Note: the PDK is modified. The flow below ran on IHP SG13G2 with a modified .lib file, in which the cells' delays, pin capacitances and power were randomly rescaled. The results are therefore not those of the original IHP SG13G2. The other PDK files (.lef, .gds, wire RC) are unchanged.

[src/rtl/serial_max_search.sv]
// Serial max search: consumes one operand per cycle and reports the group maximum and word count.
// Define SEARCH_INDEX_EN to also track and output the position of the maximum (out_idx).
module serial_max_search #(
  parameter int WIDTH = 8,
  parameter int DEPTH = 4,
  localparam int IW = $clog2(DEPTH)
) (
  input  logic             clk,
  input  logic             rst_n,
  input  logic             in_valid,
  output logic             in_ready,
  input  logic [WIDTH-1:0] in_data,
  input  logic             in_last,
  output logic             out_valid,
  input  logic             out_ready,
  output logic [WIDTH-1:0] out_max,
`ifdef SEARCH_INDEX_EN
  output logic [IW-1:0]    out_idx,
`endif
  output logic [IW:0]      out_cnt
);

  localparam int CW = IW + 1;

  typedef enum logic [1:0] {
    S_IDLE,
    S_ACC,
    S_HOLD
  } state_t;

  state_t           state_q, state_d;
  logic [WIDTH-1:0] max_q, max_d;
  logic [CW-1:0]    cnt_q, cnt_d;
  logic             accept;
`ifdef SEARCH_INDEX_EN
  logic [IW-1:0]    idx_q, idx_d;
`endif

  // in_ready depends only on registered state, so there is no in_valid -> in_ready path.
  assign in_ready  = (state_q != S_HOLD);
  assign out_valid = (state_q == S_HOLD);
  assign accept    = in_valid && in_ready;
  assign out_max   = max_q;
  assign out_cnt   = cnt_q;
`ifdef SEARCH_INDEX_EN
  assign out_idx   = idx_q;
`endif

  always_comb begin
    // NOTE: combinational blocks use blocking assignments, and every output gets a default
    // first so no path through the case statement leaves a signal unassigned (no latches).
    state_d = state_q;
    max_d   = max_q;
    cnt_d   = cnt_q;
`ifdef SEARCH_INDEX_EN
    idx_d   = idx_q;
`endif
    unique case (state_q)
      S_IDLE: begin
        if (accept) begin
          max_d   = in_data;
          cnt_d   = CW'(1);
`ifdef SEARCH_INDEX_EN
          idx_d   = '0;
`endif
          state_d = in_last ? S_HOLD : S_ACC;
        end
      end
      S_ACC: begin
        if (accept) begin
          // Strict compare keeps the earliest position on ties.
          if (in_data > max_q) begin
            max_d = in_data;
`ifdef SEARCH_INDEX_EN
            idx_d = cnt_q[IW-1:0];
`endif
          end
          cnt_d = cnt_q + CW'(1);
          if (in_last || (cnt_q == CW'(DEPTH - 1))) state_d = S_HOLD;
        end
      end
      S_HOLD: begin
        if (out_ready) state_d = S_IDLE;
      end
      default: state_d = S_IDLE;
    endcase
  end

  // NOTE: sequential state uses non-blocking assignments; reset is asynchronous on assert.
  always_ff @(posedge clk or negedge rst_n) begin
    if (!rst_n) begin
      state_q <= S_IDLE;
      max_q   <= '0;
      cnt_q   <= '0;
`ifdef SEARCH_INDEX_EN
      idx_q   <= '0;
`endif
    end else begin
      state_q <= state_d;
      max_q   <= max_d;
      cnt_q   <= cnt_d;
`ifdef SEARCH_INDEX_EN
      idx_q   <= idx_d;
`endif
    end
  end

endmodule

[config.mk]
export PLATFORM = ihp-sg13g2
export DESIGN_NAME = serial_max_search
export DESIGN_NICKNAME = d
export VERILOG_FILES = /design/src/rtl/serial_max_search.sv
export SDC_FILE = /design/constraint.sdc
export NUM_CORES = 1
export LEC_CHECK = 0
export ABC_AREA = 1
export CAP_MARGIN = 30
export CORE_AREA = 22 22 85 88
export CTS_BUF_LIST = sg13g2_buf_4 sg13g2_buf_8
export DETAILED_ROUTE_END_ITERATION = 8
export DIE_AREA = 0 0 107 110
export DONT_BUFFER_PORTS = 1
export LIB_FILES = /design/modified/sg13g2_stdcell_typ_1p20V_25C.lib
export PLACE_DENSITY = 0.61
export SLEW_MARGIN = 20
export SYNTH_ARGS = -nofsm -noshare
export SYNTH_HDL_FRONTEND = slang
export SYNTH_SLANG_ARGS = --single-unit
[constraint.sdc]
create_clock -name clk -period 1.2 [get_ports clk]
set_input_delay 0.06 -clock clk [delete_from_list [all_inputs] [get_ports clk]]
set_output_delay 0.06 -clock clk [all_outputs]
set_load 0.03 [all_outputs]
[ihp-sg13g2_excerpts/config.mk]
# Excerpt of ihp-sg13g2/config.mk
# A value set with ?= is a default, which the design's own settings replace.
export DONT_USE_CELLS += \
sg13g2_lgcp_1 \
sg13g2_sighold \
sg13g2_slgcp_1 \
sg13g2_dfrbp_2
export CORE_MARGIN ?= 17.5
export PLACE_DENSITY ?= 0.65
export MIN_ROUTING_LAYER    ?= Metal2
export MAX_ROUTING_LAYER    ?= Metal5
[ihp-sg13g2_excerpts/tech.lef]
# Excerpt of ihp-sg13g2/lef/sg13g2_tech.lef
LAYER Metal1
  TYPE ROUTING ;
  DIRECTION HORIZONTAL ;
  PITCH 0.42 ;
  WIDTH 0.16 ;
END Metal1
LAYER Metal2
  TYPE ROUTING ;
  DIRECTION VERTICAL ;
  PITCH 0.48 ;
  WIDTH 0.20 ;
END Metal2
LAYER Metal3
  TYPE ROUTING ;
  DIRECTION HORIZONTAL ;
  PITCH 0.42 ;
  WIDTH 0.20 ;
END Metal3
LAYER Metal4
  TYPE ROUTING ;
  DIRECTION VERTICAL ;
  PITCH 0.48 ;
  WIDTH 0.20 ;
END Metal4
LAYER Metal5
  TYPE ROUTING ;
  DIRECTION HORIZONTAL ;
  PITCH 0.42 ;
  WIDTH 0.20 ;
END Metal5
# Excerpt of ihp-sg13g2/lef/sg13g2_stdcell.lef
SITE CoreSite
  CLASS CORE ;
  SIZE 0.48 BY 3.78 ;
END CoreSite
[ihp-sg13g2_excerpts/setRC.tcl]
# Excerpt of ihp-sg13g2/setRC.tcl
# Resistance in kohm and capacitance in pF, per um of wire. Final timing uses extracted values instead.
set_layer_rc -layer Metal2 -resistance 2.53519E-03 -capacitance 1.69121E-04
set_layer_rc -layer Metal3 -resistance 1.54329E-03 -capacitance 1.82832E-04
set_layer_rc -layer Metal4 -resistance 6.31424E-04 -capacitance 1.66454E-04
set_layer_rc -layer Metal5 -resistance 6.84051E-04 -capacitance 8.57431E-05
set_wire_rc -signal -resistance 2.07259E-03 -capacitance 1.73072E-04
set_wire_rc -clock -resistance 2.48603E-03 -capacitance 1.44812E-04
[ihp-sg13g2_excerpts/modified/cells.lib]
/* modified .lib: these are not the original PDK's values */
/* An excerpt, not the whole library; the values are the modified ones that the flow read. It holds,
   for a selection of cell families, the type with the most instances after synthesis. Some cells of
   the worst setup path after synthesis are included. Some of that path's arcs have their delay
   table, with only the index points near the path's slews and loads. Further tables are examples,
   with their first few index points only. Other cells, attributes and tables are omitted. */
/* /design/modified/sg13g2_stdcell_typ_1p20V_25C.lib (modified) */
library (sg13g2_stdcell_typ_1p20V_25C) {
  delay_model : table_lookup;
  capacitive_load_unit (1,pf);
  leakage_power_unit : "1pW";
  time_unit : "1ns";
  voltage_unit : "1V";
  nom_voltage : 1.2;
  power_lut_template (POWER_7x7ds1) {
    variable_1 : input_transition_time;
    variable_2 : total_output_net_capacitance;
  }
  lu_table_template (TIMING_DELAY_7x7ds1) {
    variable_1 : input_net_transition;
    variable_2 : total_output_net_capacitance;
  }
  power_lut_template (passive_POWER_7x1ds1) {
    variable_1 : input_transition_time;
  }
  cell (sg13g2_a21oi_1) {
    area : 9.072;
    cell_leakage_power : 131.649;
    pin (Y) {
      direction : "output";
      function : "!((A1*A2)+B1)";
      timing () {
        related_pin : "A1";
        timing_sense : negative_unate;
        timing_type : combinational;
        cell_rise (TIMING_DELAY_7x7ds1) {
          index_1 ("0.0186, 0.0966");
          index_2 ("0.001, 0.0234, 0.039");
          values ( \
            "0.0534776, 0.203721, 0.306359", \
            "0.0828185, 0.240725, 0.343846" \
          );
        }
      }
    }
    pin (A1) {
      direction : "input";
      capacitance : 0.00310434;
      rise_capacitance : 0.0030755;
      fall_capacitance : 0.00313318;
    }
    pin (A2) {
      direction : "input";
      capacitance : 0.00314097;
      rise_capacitance : 0.00318869;
      fall_capacitance : 0.00309325;
    }
    pin (B1) {
      direction : "input";
      capacitance : 0.00296464;
      rise_capacitance : 0.00303726;
      fall_capacitance : 0.00289202;
    }
  }
  cell (sg13g2_and2_1) {
    area : 9.072;
    cell_leakage_power : 211.919;
    pin (X) {
      direction : "output";
      function : "(A*B)";
      timing () {
        related_pin : "A";
        timing_sense : positive_unate;
        timing_type : combinational;
        cell_rise (TIMING_DELAY_7x7ds1) {
          index_1 ("0.0186, 0.0966, 0.174");
          index_2 ("0.001, 0.0234");
          values ( \
            "0.0742532, 0.151292", \
            "0.110306, 0.188434", \
            "0.133964, 0.213018" \
          );
        }
      }
    }
    pin (A) {
      direction : "input";
      capacitance : 0.00254256;
      rise_capacitance : 0.00254437;
      fall_capacitance : 0.00254074;
    }
    pin (B) {
      direction : "input";
      capacitance : 0.00253612;
      rise_capacitance : 0.0025895;
      fall_capacitance : 0.00248274;
    }
  }
  cell (sg13g2_buf_1) {
    area : 7.2576;
    cell_leakage_power : 194.158;
    pin (X) {
      direction : "output";
      function : "A";
      timing () {
        related_pin : "A";
        timing_sense : positive_unate;
        timing_type : combinational;
        cell_rise (TIMING_DELAY_7x7ds1) {
          index_1 ("0.0186, 0.0966");
          index_2 ("0.001, 0.0234, 0.039");
          values ( \
            "0.052683, 0.122234, 0.168424", \
            "0.0879528, 0.158182, 0.204448" \
          );
        }
      }
    }
    pin (A) {
      direction : "input";
      capacitance : 0.00185598;
      rise_capacitance : 0.00188004;
      fall_capacitance : 0.00183192;
    }
  }
  cell (sg13g2_dfrbpq_1) {
    area : 48.9888;
    cell_leakage_power : 852.562;
    pin (Q) {
      direction : "output";
      function : "IQ";
      timing () {
        related_pin : "CLK";
        timing_sense : non_unate;
        timing_type : rising_edge;
        cell_rise (TIMING_DELAY_7x7ds1) {
          index_1 ("0.0186, 0.0966");
          index_2 ("0.0234, 0.039, 0.0648");
          values ( \
            "0.338981, 0.405254, 0.515215", \
            "0.397344, 0.463795, 0.573208" \
          );
        }
      }
    }
    pin (CLK) {
      direction : "input";
      capacitance : 0.00268659;
      rise_capacitance : 0.00288027;
      fall_capacitance : 0.00246063;
      internal_power () {
        rise_power (passive_POWER_7x1ds1) {
          index_1 ("0.0186, 0.0966, 0.174");
          values ( \
            "0.0150236, 0.0144983, 0.0145342" \
          );
        }
      }
    }
    pin (D) {
      direction : "input";
      capacitance : 0.00137703;
      rise_capacitance : 0.00136724;
      fall_capacitance : 0.00138683;
    }
    pin (RESET_B) {
      direction : "input";
      capacitance : 0.00493406;
      rise_capacitance : 0.00494369;
      fall_capacitance : 0.00492603;
    }
    ff (IQ,IQN) {
      clear : "RESET_B'";
      clocked_on : "CLK";
      next_state : "D";
    }
  }
  cell (sg13g2_inv_1) {
    area : 5.4432;
    cell_leakage_power : 98.915;
    pin (Y) {
      direction : "output";
      function : "!(A)";
      internal_power () {
        related_pin : "A";
        rise_power (POWER_7x7ds1) {
          index_1 ("0.0186, 0.0966");
          index_2 ("0.001, 0.0234");
          values ( \
            "0.00211053, 0.00271402", \
            "0.00210991, 0.00237808" \
          );
        }
      }
    }
    pin (A) {
      direction : "input";
      capacitance : 0.00266673;
      rise_capacitance : 0.00271486;
      fall_capacitance : 0.00261861;
    }
  }
  cell (sg13g2_inv_2) {
    area : 7.2576;
    pin (Y) {
      direction : "output";
      function : "!(A)";
      timing () {
        related_pin : "A";
        timing_sense : negative_unate;
        timing_type : combinational;
        cell_fall (TIMING_DELAY_7x7ds1) {
          index_1 ("0.0186, 0.0966, 0.174, 0.3294");
          index_2 ("0.001, 0.0468");
          values ( \
            "0.018687, 0.0774003", \
            "0.0369555, 0.126629", \
            "0.0463992, 0.163285", \
            "0.0582474, 0.218026" \
          );
        }
      }
    }
    pin (A) {
      direction : "input";
      capacitance : 0.00527764;
      rise_capacitance : 0.00537205;
      fall_capacitance : 0.00518322;
    }
  }
  cell (sg13g2_nand2_1) {
    area : 7.2576;
    cell_leakage_power : 138.93;
    pin (Y) {
      direction : "output";
      function : "!(A*B)";
    }
    pin (A) {
      direction : "input";
      capacitance : 0.00239532;
      rise_capacitance : 0.00242994;
      fall_capacitance : 0.0023607;
    }
    pin (B) {
      direction : "input";
      capacitance : 0.00247184;
      rise_capacitance : 0.0025697;
      fall_capacitance : 0.00237397;
    }
  }
  cell (sg13g2_nand2_2) {
    area : 10.8864;
    pin (Y) {
      direction : "output";
      function : "!(A*B)";
      timing () {
        related_pin : "A";
        timing_sense : negative_unate;
        timing_type : combinational;
        cell_fall (TIMING_DELAY_7x7ds1) {
          index_1 ("0.0186, 0.0966, 0.174");
          index_2 ("0.001, 0.0468");
          values ( \
            "0.0327556, 0.151615", \
            "0.0574238, 0.200464", \
            "0.0713421, 0.242895" \
          );
        }
      }
    }
    pin (A) {
      direction : "input";
      capacitance : 0.00464104;
      rise_capacitance : 0.0047179;
      fall_capacitance : 0.00456419;
    }
    pin (B) {
      direction : "input";
      capacitance : 0.0047419;
      rise_capacitance : 0.00494042;
      fall_capacitance : 0.00454338;
    }
  }
  cell (sg13g2_nor2_1) {
    area : 7.2576;
    cell_leakage_power : 142.628;
    pin (Y) {
      direction : "output";
      function : "!(A+B)";
      internal_power () {
        related_pin : "B";
        rise_power (POWER_7x7ds1) {
          index_1 ("0.0186, 0.0966");
          index_2 ("0.001, 0.0234");
          values ( \
            "0.00300584, 0.00356805", \
            "0.00289359, 0.00322721" \
          );
        }
      }
    }
    pin (A) {
      direction : "input";
      capacitance : 0.00255417;
      rise_capacitance : 0.00253023;
      fall_capacitance : 0.00257811;
    }
    pin (B) {
      direction : "input";
      capacitance : 0.00245201;
      rise_capacitance : 0.00251393;
      fall_capacitance : 0.00239009;
    }
  }
  cell (sg13g2_nor2_2) {
    area : 10.8864;
    pin (Y) {
      direction : "output";
      function : "!(A+B)";
      timing () {
        related_pin : "A";
        timing_sense : negative_unate;
        timing_type : combinational;
        cell_rise (TIMING_DELAY_7x7ds1) {
          index_1 ("0.0186, 0.0966");
          index_2 ("0.001, 0.0234");
          values ( \
            "0.0378188, 0.101955", \
            "0.060219, 0.131422" \
          );
        }
      }
    }
    pin (A) {
      direction : "input";
      capacitance : 0.00487479;
      rise_capacitance : 0.00483638;
      fall_capacitance : 0.00491319;
    }
    pin (B) {
      direction : "input";
      capacitance : 0.00470763;
      rise_capacitance : 0.00483094;
      fall_capacitance : 0.00458431;
    }
  }
  cell (sg13g2_nor2b_1) {
    area : 9.072;
    pin (Y) {
      direction : "output";
      function : "!(A+!B_N)";
      timing () {
        related_pin : "A";
        timing_sense : negative_unate;
        timing_type : combinational;
        cell_rise (TIMING_DELAY_7x7ds1) {
          index_1 ("0.0186, 0.0966, 0.174");
          index_2 ("0.001, 0.0234");
          values ( \
            "0.0339091, 0.161364", \
            "0.0559239, 0.195226", \
            "0.0677916, 0.22733" \
          );
        }
      }
    }
    pin (A) {
      direction : "input";
      capacitance : 0.00245572;
      rise_capacitance : 0.0025178;
      fall_capacitance : 0.00239365;
    }
    pin (B_N) {
      direction : "input";
      capacitance : 0.00190338;
      rise_capacitance : 0.00192875;
      fall_capacitance : 0.00187802;
    }
  }
  cell (sg13g2_o21ai_1) {
    area : 9.072;
    cell_leakage_power : 231.751;
    pin (Y) {
      direction : "output";
      function : "!((A1+A2)*B1)";
      timing () {
        related_pin : "A1";
        timing_sense : negative_unate;
        timing_type : combinational;
        cell_rise (TIMING_DELAY_7x7ds1) {
          index_1 ("0.0186, 0.0966, 0.174");
          index_2 ("0.001, 0.0234, 0.039");
          values ( \
            "0.0634994, 0.212446, 0.314435", \
            "0.0905809, 0.24323, 0.345488", \
            "0.10819, 0.269577, 0.372209" \
          );
        }
      }
    }
    pin (A1) {
      direction : "input";
      capacitance : 0.00276467;
      rise_capacitance : 0.00284063;
      fall_capacitance : 0.00268871;
    }
    pin (A2) {
      direction : "input";
      capacitance : 0.00273929;
      rise_capacitance : 0.00289258;
      fall_capacitance : 0.002586;
    }
    pin (B1) {
      direction : "input";
      capacitance : 0.0026319;
      rise_capacitance : 0.00270569;
      fall_capacitance : 0.0025581;
    }
  }
}
Results with the modified .lib:
Yosys cells after proc, flatten, opt, wreduce, memory -nomap -nowiden
Index checks and enable logic that the tools add are counted.
{ "word_totals": {"reg_bits": 13, "input_bits": 13, "output_inout_bits": 13, "elab_cells": 34} }
{ "op_classes": {"add_sub_neg": 1, "order_cmp": 1, "n_eq_ne": 9, "n_mux": 13, "reduce_logical": 7} }
{ "op_table": {"columns": ["operator", "n"], "rows": [
  ["$mux 8", 3],
  ["$pmux 8 s2", 1],
  ["$mux 2", 5],
  ["$ne 2x2->1 const B", 5],
  ["$gt 8x8->1", 1],
  ["$reduce_and 4->1", 2],
  ["$mux 3", 2],
  ["$pmux 2 s3", 1],
  ["$pmux 3 s2", 1],
  ["$add 3x1->3 const B", 1],
  ["$eq 3x2->1 const B", 1],
  ["$reduce_and 3->1", 1],
  ["$eq 2x1->1 const B", 1],
  ["$eq 2x2->1 const B", 1],
  ["$logic_not 2->1", 1],
  ["$ne 2x1->1 const B", 1],
  ["$reduce_bool 2->1", 1],
  ["$logic_and 1x1->1", 1],
  ["$logic_or 1x1->1", 1]
]} }

Depth between registers and ports, before layout
{ "logic_depth": {"ltp_word": 5, "ltp_mapped": 13} }

Worst setup path before layout
No wires, ideal clock.
{ "synth_path": {"path_kind": "register to register", "from": "reg max_q[6] (netlist: out_max[6])", "to": "reg max_q[6] (netlist: out_max[6])", "setup_ps": 184, "t_arrival_ps": 1076, "t_required_ps": 1016, "setup_slack_ps": -60, "path_stages_with_launch": 14, "n_path_buf": 0, "period_less_slack_ps": 1260, "cell_sequence": "dfrbpq_1 -> inv_2 -> nor2_2 -> nor2_1 -> nor2b_2 -> nand2_2 -> nor2b_2 -> inv_2 -> nor2_2 -> nor2_1 -> nor2_2 -> nor2b_2 -> nor2b_1 -> nor2_1"} }
{ "synth_via": {"elab_chain_cells": 3} }
{ "synth_rtl": {"columns": ["element", "line", "rtl"], "rows": [
  ["start: declaration", "32", "logic [WIDTH-1:0] max_q, max_d;"],
  ["start signal: assignment", "100", "max_q <= max_d;"],
  ["$gt 8x8->1", "72", "if (in_data > max_q) begin"],
  ["$ne 2x2->1 (no source line)", null, null],
  ["$reduce_and 4->1 (no source line)", null, null]
]} }
No other way between the ends.
A chain may end at the register's enable or synchronous reset.

Worst setup path in the final report
{ "layout_path": {"from": "reg max_q[3] (netlist: out_max[3])", "to": "reg max_q[1] (netlist: out_max[1])"} }
The elaborated chain is that of the path after synthesis.

Cells and area after synthesis, for the excerpt's cell types
{ "synth_cell_usage": {"columns": ["cell_type", "n", "total_area_um2"], "rows": [
  ["nor2_1", 31, 225.0],
  ["inv_1", 16, 87.1],
  ["dfrbpq_1", 13, 636.9],
  ["nor2b_1", 12, 108.9],
  ["o21ai_1", 6, 54.4],
  ["inv_2", 6, 43.5],
  ["a21oi_1", 4, 36.3],
  ["nand2_1", 4, 29.0],
  ["nand2_2", 3, 32.7],
  ["nor2_2", 3, 32.7],
  ["and2_1", 1, 9.1],
  ["buf_1", 1, 7.3],
  ["other types (5)", 25, 254.0],
  ["all cells", 125, 1556.8]
]} }

Worst setup path after synthesis, arc by arc
No wires, ideal clock.
{ "synth_path_start": {"path_kind": "register to register", "launch_clk_at_ns": 0.0000} }
{ "synth_path_arcs": {"columns": ["cell_type", "arc", "edges", "input_transition_ns", "fanout", "load_pF", "cell_delay_ns"], "rows": [
  ["dfrbpq_1", "CLK -> Q", "rise -> rise", 0.0000, 5, 0.0429, 0.4080],
  ["inv_2", "A -> Y", "rise -> fall", 0.2773, 1, 0.0046, 0.0657],
  ["nor2_2", "B -> Y", "fall -> rise", 0.0522, 1, 0.0025, 0.0431],
  ["nor2_1", "B -> Y", "rise -> fall", 0.0338, 1, 0.0046, 0.0338],
  ["nor2b_2", "A -> Y", "fall -> rise", 0.0336, 1, 0.0047, 0.0441],
  ["nand2_2", "A -> Y", "rise -> fall", 0.0387, 2, 0.0072, 0.0561],
  ["nor2b_2", "A -> Y", "fall -> rise", 0.0447, 2, 0.0079, 0.0566],
  ["inv_2", "A -> Y", "rise -> fall", 0.0528, 1, 0.0049, 0.0329],
  ["nor2_2", "A -> Y", "fall -> rise", 0.0214, 1, 0.0025, 0.0430],
  ["nor2_1", "B -> Y", "rise -> fall", 0.0286, 1, 0.0046, 0.0321],
  ["nor2_2", "B -> Y", "fall -> rise", 0.0322, 9, 0.0249, 0.1052],
  ["nor2b_2", "A -> Y", "rise -> fall", 0.1158, 8, 0.0192, 0.0741],
  ["nor2b_1", "A -> Y", "fall -> rise", 0.0526, 1, 0.0025, 0.0525],
  ["nor2_1", "B -> Y", "rise -> fall", 0.0448, 1, 0.0014, 0.0289]
]} }
{ "synth_path_end": {"t_arrival_ns": 1.0761, "t_required_ns": 1.0159, "setup_slack_ns": -0.0602} }

Results with the modified .lib:
==> results_dict.tcl <==
set metrics [dict create \
    synth_xor_area_share_pct 0 \
    grt_pass1_vias 777 \
    htree_levels 1 \
    wl_per_cell_um 19.4 \
    yosys.area_share.simple_pct 42.3 \
    hold_viol_final 0 \
    hold_path_class "input pin to async pin" \
    dr_total_vias 777 \
    criticalPathCategory "flop to flop" \
    dp_cells 143 \
    drv_fanout 0 \
    whs_ps 21.0 \
    min_period_ps 1200 \
    p_leak_nw 163 \
    track_usage_pct 3.66 \
    antenna_cells 0 \
    clk_latency_ps 180 \
    antenna_found_initial 0 \
    yosysUniqueCellTypes 17 \
    area_growth_pct 17.5 \
    post-route-drc-count 0 \
    required_ps 1200 \
    synth_comb_area_leader "simple AND/OR/NAND/NOR gates" \
    outcome "finished clean" \
    hpwlAfterDp_um 2390 \
    fmax_mhz 834 \
    drv_cap 0 \
    num_rows 17 \
    busiest_layer "Metal2" \
    relSlewSlack_pct 92.7 \
    syn_area_per_cell_um2 12.5 \
    layout_commonest_cell "nor2_1" \
    cts_root_buf "buf_4" \
    postSynthNetCount 138 \
    layout-drive-gt1-share_pct 28.5 \
    finalPower_w 0.00230 \
    ys_seq_elements 13 \
    cts_made_buffers 3 \
    drt_iter0_markers 32 \
    ys_warn_count 1 \
    ant_nets 0 \
    cp_max_fo 5 \
    cts_tree "done" \
    clockBufferDepth 2 \
    die_x_um 107 \
    final_cell_mix "nor2_1, buf_1, inv_1, nor3_1, nor2b_1" \
    fin_util_pct 45.3 \
    grtUsagemetal4_pct 0 \
    grt_pass1_wl_um 4590 \
    ir_worst_vdd_mv 6.18 \
    cts.reportedPaths.clkPinSlew_ps 50 \
    fillers 268 \
    gr-usage-metal2_pct 9.97 \
    routed_wl_um 2940 \
    final.setup.tns_ps 0 \
    finalNetCount 165 \
    grt_setup_unrepaired "true" \
    nWellTaps 0 \
    endpoint_kind "flop" \
    setup_violations 0 \
    avgViaCountPerCell 5.15 \
    gp_congestion 0.489 \
    die_area_mm2 0.0118 \
    yosysSeqAreaShare_pct 40.9 \
    synth_mux_area_share_pct 0 \
    tightestPinTransition_ps 183 \
    fin_skew_ps 1.14 \
    placement.io_buffers 0 \
    top_level_ports 26 \
    overflow 0 \
    grt_max_degree 14 \
    syn_inst 125 \
    die_height_um 110 \
    power_density_mw_per_mm2 1260 \
    synth_compound_area_share_pct 5.83 \
    fin_crit_sh_pct 99.9 \
    coreArea_mm2 0.00404 \
    slew_violations 0 \
    use_metal3_pct 5.19 \
    numClockSinks 13 \
    firstDrtPassIters 5 \
    final_cells 151 \
    syn_area_mm2 0.00156 \
    start_kind "flop" \
    initial_core_util_pct 38.5 \
    cp.arrival_ps 1200 \
]
## cell families (layout without fill, tap and decap cells)
family                 Yosys count  in the layout
AND/OR/NAND/NOR                 76             76
buffers and inverters           26             52
flip-flops                      13             13
AO/OA/AOI/OAI                   10             10
## state kept, by name, summed over array words and instances, names as in the netlist
name,flops
out_cnt,3
out_max,8
state_q,2
## cells in the mapped netlist
cell type  number  share of area, %
nand2_2         3               2.1
nor2b_2         4               3.3
nand2b_1        1              0.58
o21ai_1         6               3.5
inv_4           3               2.1
nand2_1         4               1.9
nor3_2          1               1.0
nor3_1         16               9.3
inv_1          16               5.6
nor2_2          3               2.1
nor2b_1        12               7.0
nor2_1         31                14
inv_2           6               2.8
and2_1          1              0.58
buf_1           1              0.47
a21oi_1         4               2.3
dfrbpq_1       13                41
## critical path, cell delays in order, from the launching register on
cell and delay (ps):
dfrbpq_2 310, nor2b_2 90, nor2_2 50, nand2_2 80
nor2_1 80, nor2b_2 40, nor2_2 50, nor2_2 30
nor2_2 60, buf_1 120, nor3_1 50, nor2_1 60
## layer usage
metal | vias to the layer above | routed length (um)
Metal1 | 443 | -
Metal5 | - | 0
Metal4 | 0 | 26
Metal2 | 322 | 1720
Metal3 | 12 | 1190
## what timing repair did
| item | 4_1_cts | 5_1_grt |
|---|---|---|
| pin swaps | 0 | 1 |
| setup endpoints to repair | 8 | 9 |
| setup buffers | 4 | 0 |
| hold buffers | 0 | 0 |
| gates resized for setup | 1 | 12 |
| cloned | 0 | 0 |
## per-stage QoR
| step | setup slack (ps) | area, um^2 |
|---|---|---|
| floorplan | 2.35 | 1570 |
| global placement | 35.3 | 1700 |
| detailed placement | 1.28 | 1700 |
| CTS | 2.89 | 1780 |
| global route | -107 | 1830 |
| finish | 0.957 | 1830 |
## power breakdown
group	switching [W]	internal (W)
logic	0.000499	0.000399
registers	0.0000778	0.00116
clock network	0.0000865	0.0000790
total	0.000663	0.00163
## final cells by class
class                      count  area [um^2]  share of cell area (%)
clock inverter                 1         5.44                   0.298
inverter                      25          163                    8.93
timing repair buffer          23          169                    9.23
clock buffer                   3         43.5                    2.38
sequential                    13          650                    35.5
multi-input combinational     86          798                    43.7
## path summary, 6_finish.rpt
check	start	end	slack (ps)	depth (start not counted)
max in group asynchronous	rst_n	out_max[0]	1150	0
setup reg to reg	out_max[3]	out_max[1]	1	11
hold / removal	rst_n	out_cnt[2]	20	0
min in group clk	out_ready	state_q[1]	20	2
setup / recovery	out_max[3]	out_max[1]	1	11
hold reg to reg	state_q[1]	state_q[0]	470	3
Power figures use the tool's default switching activity.
